## config.mk

```make
export PLATFORM = asap7
export DESIGN_NAME = cc_reporter
export DESIGN_NICKNAME = d
export VERILOG_FILES = /design/src/rtl/cc_reporter.sv
export SDC_FILE = /design/constraint.sdc
export NUM_CORES = 1
export LEC_CHECK = 0
export BUFFER_PORTS_ARGS = -buffer_cell BUFx2_ASAP7_75t_R
export CELL_PAD_IN_SITES_DETAIL_PLACEMENT = 0
export CELL_PAD_IN_SITES_GLOBAL_PLACEMENT = 1
export CORE_ASPECT_RATIO = 0.9
export CORE_MARGIN = 1
export CORE_UTILIZATION = 45
export CORNER = TC
export DETAILED_ROUTE_END_ITERATION = 6
export PLACE_DENSITY_LB_ADDON = 0.1
export RECOVER_POWER = 50
export SLEW_MARGIN = 20
export SYNTH_ARGS = -nofsm -noshare
export SYNTH_HDL_FRONTEND = slang
export SYNTH_SLANG_ARGS = --single-unit
```

## constraint.sdc

```tcl
# times in ps, capacitances in fF
create_clock -name i_clock -period 380 [get_ports i_clock]
set_clock_uncertainty 20 [all_clocks]
set_input_delay 19 -clock i_clock [delete_from_list [all_inputs] [get_ports i_clock]]
set_output_delay 19 -clock i_clock [all_outputs]
set_load 5 [all_outputs]
```

## src/rtl/cc_reporter.sv

```systemverilog
// -----------------------------------------------------------------------------
// cc_reporter
//
// Purpose:
//   Captures the processor cycle counter when the program halts (opcode 0)
//   and streams the captured value to a byte-wide UART transmitter,
//   least-significant byte first, using a start/done handshake. Exactly one
//   report is produced per program run; the block re-arms once a non-zero
//   opcode appears again after the report has finished.
//
// Ports:
//   i_clock      in   1                system clock, rising edge
//   i_reset      in   1                asynchronous reset, active low
//   i_opcode     in   OPCODE_LENGTH    current decoder opcode, 0 = halt
//   i_cuenta     in   CONTADOR_LENGTH  live cycle count
//   o_tx_data    out  BYTE_LENGTH      byte presented to the UART TX
//   o_tx_start   out  1                one-cycle transmit request
//   i_tx_done    in   1                one-cycle pulse: current byte sent
//   o_reportando out  1                high while a report is in progress
//   o_done       out  1                sticky "report complete" flag
// -----------------------------------------------------------------------------
module cc_reporter #(
    parameter int CONTADOR_LENGTH = 11,
    parameter int OPCODE_LENGTH   = 5,
    parameter int BYTE_LENGTH     = 8
) (
    input  logic                       i_clock,
    input  logic                       i_reset,
    input  logic [OPCODE_LENGTH-1:0]   i_opcode,
    input  logic [CONTADOR_LENGTH-1:0] i_cuenta,
    output logic [BYTE_LENGTH-1:0]     o_tx_data,
    output logic                       o_tx_start,
    input  logic                       i_tx_done,
    output logic                       o_reportando,
    output logic                       o_done
);

    // Number of bytes needed to carry the whole count.
    localparam int N_BYTES = (CONTADOR_LENGTH + BYTE_LENGTH - 1) / BYTE_LENGTH;
    localparam int IDX_W   = (N_BYTES > 1) ? $clog2(N_BYTES) : 1;
    localparam int EXT_W   = N_BYTES * BYTE_LENGTH;
    localparam logic [IDX_W-1:0] LAST_IDX = IDX_W'(N_BYTES - 1);

    typedef enum logic [2:0] {
        ST_IDLE,
        ST_ARMED,
        ST_LOAD,
        ST_SEND,
        ST_WAIT,
        ST_DONE
    } state_t;

    state_t                     state_reg;
    logic [CONTADOR_LENGTH-1:0] snapshot_reg;
    logic [IDX_W-1:0]           index_reg;

    logic                       opcode_halt;
    logic [EXT_W-1:0]           snapshot_ext;
    logic [BYTE_LENGTH-1:0]     byte_lane [N_BYTES];

    assign opcode_halt = (i_opcode == '0);

    // Zero-extend the snapshot to a whole number of bytes so the unused
    // upper bits of the most significant byte are transmitted as zeros.
    assign snapshot_ext = EXT_W'(snapshot_reg);

    // Split the extended snapshot into byte lanes; lane 0 is the LSB.
    generate
        for (genvar gi = 0; gi < N_BYTES; gi++) begin : g_lane
            assign byte_lane[gi] = snapshot_ext[gi*BYTE_LENGTH +: BYTE_LENGTH];
        end
    endgenerate

    // Single-process FSM with all outputs registered.
    //   o_tx_start is raised on the LOAD->SEND transition, so it is high for
    //   exactly the SEND cycle and drops automatically on the next edge.
    //   o_reportando is raised on entry to LOAD and dropped on WAIT->DONE,
    //   which covers LOAD, SEND and WAIT (including WAIT->LOAD loops).
    always_ff @(posedge i_clock or negedge i_reset) begin
        if (!i_reset) begin
            state_reg    <= ST_IDLE;
            snapshot_reg <= '0;
            index_reg    <= '0;
            o_tx_data    <= '0;
            o_tx_start   <= 1'b0;
            o_reportando <= 1'b0;
            o_done       <= 1'b0;
        end else begin
            o_tx_start <= 1'b0;

            case (state_reg)
                ST_IDLE: begin
                    // A halt seen before any instruction ran is not reported.
                    if (!opcode_halt) begin
                        state_reg <= ST_ARMED;
                    end
                end

                ST_ARMED: begin
                    // The counter holds during halt, so sampling on the halt
                    // edge captures every non-halt cycle of the run.
                    if (opcode_halt) begin
                        snapshot_reg <= i_cuenta;
                        index_reg    <= '0;
                        o_reportando <= 1'b1;
                        state_reg    <= ST_LOAD;
                    end
                end

                ST_LOAD: begin
                    o_tx_data  <= byte_lane[index_reg];
                    o_tx_start <= 1'b1;
                    state_reg  <= ST_SEND;
                end

                ST_SEND: begin
                    // i_tx_done is deliberately not looked at here: a done
                    // pulse coincident with the start request is stale.
                    state_reg <= ST_WAIT;
                end

                ST_WAIT: begin
                    // No timeout: the UART may take arbitrarily long.
                    if (i_tx_done) begin
                        if (index_reg == LAST_IDX) begin
                            o_reportando <= 1'b0;
                            o_done       <= 1'b1;
                            state_reg    <= ST_DONE;
                        end else begin
                            index_reg <= index_reg + 1'b1;
                            state_reg <= ST_LOAD;
                        end
                    end
                end

                ST_DONE: begin
                    // A new instruction means a new run: re-arm for it.
                    if (!opcode_halt) begin
                        o_done    <= 1'b0;
                        state_reg <= ST_ARMED;
                    end
                end

                default: begin
                    state_reg <= ST_IDLE;
                end
            endcase
        end
    end

endmodule
```

==> run metrics, run 1 <==
Startpoint Class=flop; max reg flops=11; Pwr Density=11200 mW/mm^2; Initial DRT Pass Iterations=3; DR WL M3=151 um; final setup margin=roughly 50 ps; Critical Path End=snapshot_reg[6]; CTS buffer count=3; Final Hold Viols=0; Worst R2R End=snapshot_reg[6]; clock-pin transition on the worst setup and hold timing paths=42 ps; most frequent cells in the layout=74 x BUFx2, 26 x DFFASRHQNx1, 26 x TIEHIx1, 20 x INVx1, 12 x NAND2x1; initial drt markers=6; clock latency on the worst-skew pair=about 50 ps; Max clock buf depth=2; Via Count=1364; sequential area share after synthesis=0.565; WP data arrival=~350 ps; wire per inst=1.26 um; CTS root buf=BUFx2; Setup crit end kind=flop; Yosys cell types=21; critical path type=reg -> reg; R2R Setup Slk=roughly 50 ps; crit share post-route=0.868; Worst EP required=slightly below 400 ps; aggregate routed wire length=322 um; die area=between 60 and 70 sq um; largest net degree at the start of global routing=27; minimum clock period=roughly 330 ps; Ant. Diodes=0; Routed M2 length=122 um; crit-path max FO=11; Synth Area per Inst=~0.15 sq um; unrepaired setup endpoints after global routing=no; Routed Antenna Nets=0; max cap viols=0; DRC Markers=0; DP HPWL=around 230 um; Slew HR=0.642; core outline area=about 37 sq um; fraction of layout instances using a drive strength above 1=0.451; Max Fclk=just over 3000 MHz; final setup violation count=0; commonest non-fill, non-tap cell in the layout=BUFx2; initial core utilization=0.471; #FFs+latches synth=26; GP Congestion=0.514; DIE WIDTH=approximately 8.6 um; nets@finish=approximately 230; H-tree depth=1; Clock Sinks=26; # fillers=217; CTS tree=done; leakage power=approximately 17 nW; Die H=slightly below 8 um; Slew @ Worst Pin=roughly 110 ps; final slew viol count=0; Via-to-Cell Ratio=about 5.3; Worst Hold Class=in -> async; Overflow after GRT=0; first-pass GRT wire length=578 um; Area Growth Syn to Fin=42.4%; post-CTS sizing=0; Multi-input gate area=6.23 sq um; RR Startpoint=state_reg[1]; DP Worst Slack=a little over 70 ps; routed wl M4=28 um; Tot GR Track Use=0.0658; CP startpoint=state_reg[1]; vias in the first global route=1452; final setup TNS=0 ps; worst hold margin=roughly 1.5 ps; top-level I/O count=30; Gate Count Post-Synth=roughly 120; Port Buffers=29; Max IR drop VDD=3110 uV; total of warnings raised by yosys=1; Synth Cell Area=17.5 sq um; register area=between 9 and 10 sq um; Site Rows=21; worst r2r path cells=6; status=completed
critical path, cell delays in order (launching register included):
cell and delay [ps]:
DFFASRHQNx1 83, INVx1 28, OR5x1 82, BUFx3 46, NAND2x1 15, OA21x2 22
BUFx2 17
cell type report:
class	count	area share
Clock buffer	3	0.00880
Inverter	21	0.0375
Multi-Input combinational cell	65	0.250
Sequential cell	26	0.396
Tap cell	42	0.0493
Tie cell	26	0.0457
Timing Repair Buffer	72	0.212
cell usage after synthesis (all sizes together):
master / number / area (sq um)
INV: 21 / 0.933
BUF: 4 / 0.394
OAI21: 5 / 0.583
AO32: 1 / 0.117
OR2: 1 / 0.0875
DFFASRHQN: 26 / 9.86
TIEHI: 1 / 0.0437
OR4: 4 / 0.408
OA211: 4 / 0.467
AO21: 9 / 0.787
AND3: 2 / 0.175
OA21: 10 / 1.02
NAND2: 12 / 1.05
OR3: 9 / 0.787
NOR2: 1 / 0.0875
OR5: 1 / 0.117
AND4: 1 / 0.102
AND2: 5 / 0.437
power breakdown:
group / internal [mW] / switching, mW / total, mW / leakage, nW
sequential: 0.108 / 0.0209 / 0.129 / 4.44
combinational: 0.0619 / 0.0571 / 0.119 / 12.8
clock: 0.00831 / 0.0229 / 0.0312 / 0.205
total: 0.178 / 0.101 / 0.279 / 17.4
metrics by stage:
stage               cells  area (sq um)  utilization  power, mW
floorplan             142          18.5            -      0.209
global placement      210          21.6        0.582      0.230
detailed placement    210          21.6        0.582      0.231
CTS                   255          24.9        0.671      0.280
global route          255          24.9        0.671      0.290
finish                255          24.9        0.671      0.279
timing repair:
item / CTS / global route
endpoints found under the hold margin: 41 / 0
setup endpoints to repair: 0 / 0
setup buffers: 0 / 0
hold buffers: 42 / 0
cells by family (layout without fill, tap and decap cells):
kind of cell	after synthesis	after routing	share of synthesized area
AO/OA/AOI/OAI	29	29	0.170
buffers and inverters	25	96	0.0760
AND/OR/NAND/NOR	36	36	0.186
flip-flops	26	26	0.565
other	1	26	0.00251
worst min path at each step:
stage	from	endpoint	cells past startpoint
after floorplan	i_reset	index_reg	0
after global placement	i_reset	o_tx_data[3]	1
after detailed placement	i_reset	o_tx_data[3]	1
after CTS	i_reset	o_tx_data[3]	4
after global routing	i_reset	o_tx_data[3]	4
final	i_reset	o_tx_data[3]	4
layer usage:
layer / vias to the layer above / track usage / part of all wire
M2: 726 / 0.129 / 0.38
M7: - / 0 / 0
M6: 0 / 0 / 0
M4: 21 / 0.0213 / 0.087
M3: 67 / 0.142 / 0.47
M5: 0 / 0.0309 / 0.062
M1: 550 / - / -
No activity file was read; power rests on OpenSTA's default activity.
==> run 2: changes to the inputs <==
ABC_AREA = 1   (was default)
REMOVE_ABC_BUFFERS = 1   (was default)
==> run metrics, run 2 <==
status=completed; minimum clock period=approximately 300 ps; final setup TNS=0 ps; Via Count=about 1.4k; most frequent cells in the layout=70 x BUFx2, 26 x DFFASRHQNx1, 26 x TIEHIx1, 18 x INVx1, 16 x NAND2x1; Synth Area per Inst=0.154 sq um; CTS tree=done; H-tree depth=1; Area Growth Syn to Fin=32.3%; Worst Hold Class=in -> reg; Max IR drop VDD=~4600 uV; most frequent cell after synthesis=DFFASRHQNx1; WP data arrival=327 ps; final slew viol count=0; Final Hold Viols=0; GP Congestion=between 0.5 and 0.6; crit path cell chain=INVx4 > NAND2x2 > NOR2x2 > NAND2x2 > OA21x2 > BUFx2; Via-to-Cell Ratio=around 5.3; Max Fclk=~3200 MHz; CP bufs+invs=2; Die H=8.40 um; Seq pwr share=0.393; Ant. Diodes=0; Multi-input gate area=around 8.3 sq um; Logic pwr share=0.505; sequential area share after synthesis=0.481; commonest cells in the synthesized netlist=26 x DFFASRHQNx1, 18 x INVx1, 16 x NAND2x1, 11 x OA21x2, 8 x OAI21x1; Sw Ratio=0.415; leakage power=roughly 19 nW; die area=76.5 sq um; first-pass GRT wire length=around 600 um; initial drt markers=12; Post-synth ARST share=1.00; Site Rows=23; aggregate routed wire length=356 um; Crit path max-delay family=simple AND/OR/NAND/NOR gates; Slew HR=0.642; initial core utilization=0.466; worst hold margin=about 3.8 ps; Placed Area=between 20 and 25 sq um; Synth Cell Area=20.5 sq um; max reg flops=11; DP HPWL=254 um; Top cell by count, worst path=NAND2x2; internal power=between 200 and 250 uW; RR Startpoint=state_reg[0]; max cap viols=0; Routed Antenna Nets=0; post-CTS sizing=0; P_sw=between 150 and 200 uW; Initial DRT Pass Iterations=3; Final Cell Area=roughly 27 sq um; crit-path max FO=24; crit share post-route=0.812; CTS root buf=BUFx2; # fillers=approximately 260; Port Buffers=29; CP startpoint=state_reg[0]; peak per-stage delay on the critical path=between 90 and 100 ps; Overflow after GRT=0; HP Start=i_tx_done; Setup crit end kind=flop; final setup violation count=0; unrepaired setup endpoints after global routing=no; Pwr Density=roughly 15000 mW/mm^2; DRC Markers=0; fraction of layout instances using a drive strength above 1=0.435; core outline area=approximately 44 sq um; vias in the first global route=roughly 1.4k; Max clock buf depth=2; total of warnings raised by yosys=1; clock-pin transition on the worst setup and hold timing paths=~42 ps; Tot GR Track Use=0.0624; Yosys top cell area share=0.481; Startpoint Class=flop; DIE WIDTH=a little over 9 um; wire per inst=1.32 um; Clk pwr share=0.102; Pwr Total=408 uW; nets@finish=around 240; register area=a little under 10 sq um; largest net degree at the start of global routing=27; clock latency on the worst-skew pair=about 50 ps; top-level I/O count=30; CTS buffer count=3; critical path type=reg -> reg; commonest register cell after synthesis=DFFASRHQNx1; top post-synthesis cells by area=DFFASRHQNx1 48%, NAND2x1 6.8%, OA21x2 5.5%; area leader, netlist=DFFASRHQNx1; Gate Count Post-Synth=roughly 130; post-CTS setup buffer count=0; commonest non-fill, non-tap cell in the layout=BUFx2; Yosys cell types=27; #FFs+latches synth=26; Slowest-stage cell, CP=DFFASRHQNx1; Clock Sinks=26; Slew @ Worst Pin=roughly 110 ps; Worst EP required=398 ps
## run 2: worst register-to-register path, stage delays in order, from the launching register on
cell and delay, ps:
DFFASRHQNx1 95, INVx4 18, NAND2x2 21, NOR2x2 22, NAND2x2 56, OA21x2 46
BUFx2 18
## run 2: kinds of logic after synthesis
kind of cell           count (synthesis)  share of synthesized area
and+or+nand+nor                       42                      0.206
AOI/OAI and AO/OA                     36                      0.201
buffers and inverters                 28                      0.110
DFF                                   26                      0.481
other                                  1                    0.00214
## run 2: metal layers
metal	GRT usage	part of all wire	wire length [um]
M6	0	0	0
M5	0.0197	0.045	16
M3	0.132	0.52	185
M4	0.0245	0.067	24
M7	0	0	0
M2	0.129	0.36	129
## run 2: power groups by stage
stage | clock network (mW) | registers [mW] | logic (mW)
after floorplan | 0 | 0.160 | 0.154
after global placement | 0 | 0.163 | 0.184
after detailed placement | 0 | 0.164 | 0.186
after CTS | 0.0414 | 0.161 | 0.207
after global routing | 0.0431 | 0.163 | 0.216
final | 0.0415 | 0.160 | 0.206
## run 2: through the flow
step                std cells  worst slack (ps)  utilization
global placement          227               101        0.545
floorplan                 152               114            -
CTS                       269              74.8        0.617
detailed placement        227              96.2        0.545
finish                    269              71.4        0.617
global route              269              65.0        0.617
## run 2: repair_timing
item	in CTS	in global routing
hold buffers	38	0
hold endpoints to repair	42	0
endpoints found under the setup margin	0	0
## run 2: layout make-up
cell class / count / area share
flip-flops and latches: 26 / 0.364
well taps: 46 / 0.0495
tie cells: 26 / 0.0420
multi-input cells: 78 / 0.307
inverters: 22 / 0.0430
clock buffers: 4 / 0.0145
repair buffers: 67 / 0.180
## run 2: path summary, 6_finish.rpt
path                       slack [ps]  depth (start not counted)         endpoint
setup / recovery                   71                          6  snapshot_reg[2]
hold / removal                      4                          5           o_done
setup reg to reg                   71                          6  snapshot_reg[2]
hold reg to reg                    33                          1     o_tx_data[6]
max in group asynchronous         305                          4     o_tx_data[3]
min in group asynchronous           5                          4     o_reportando
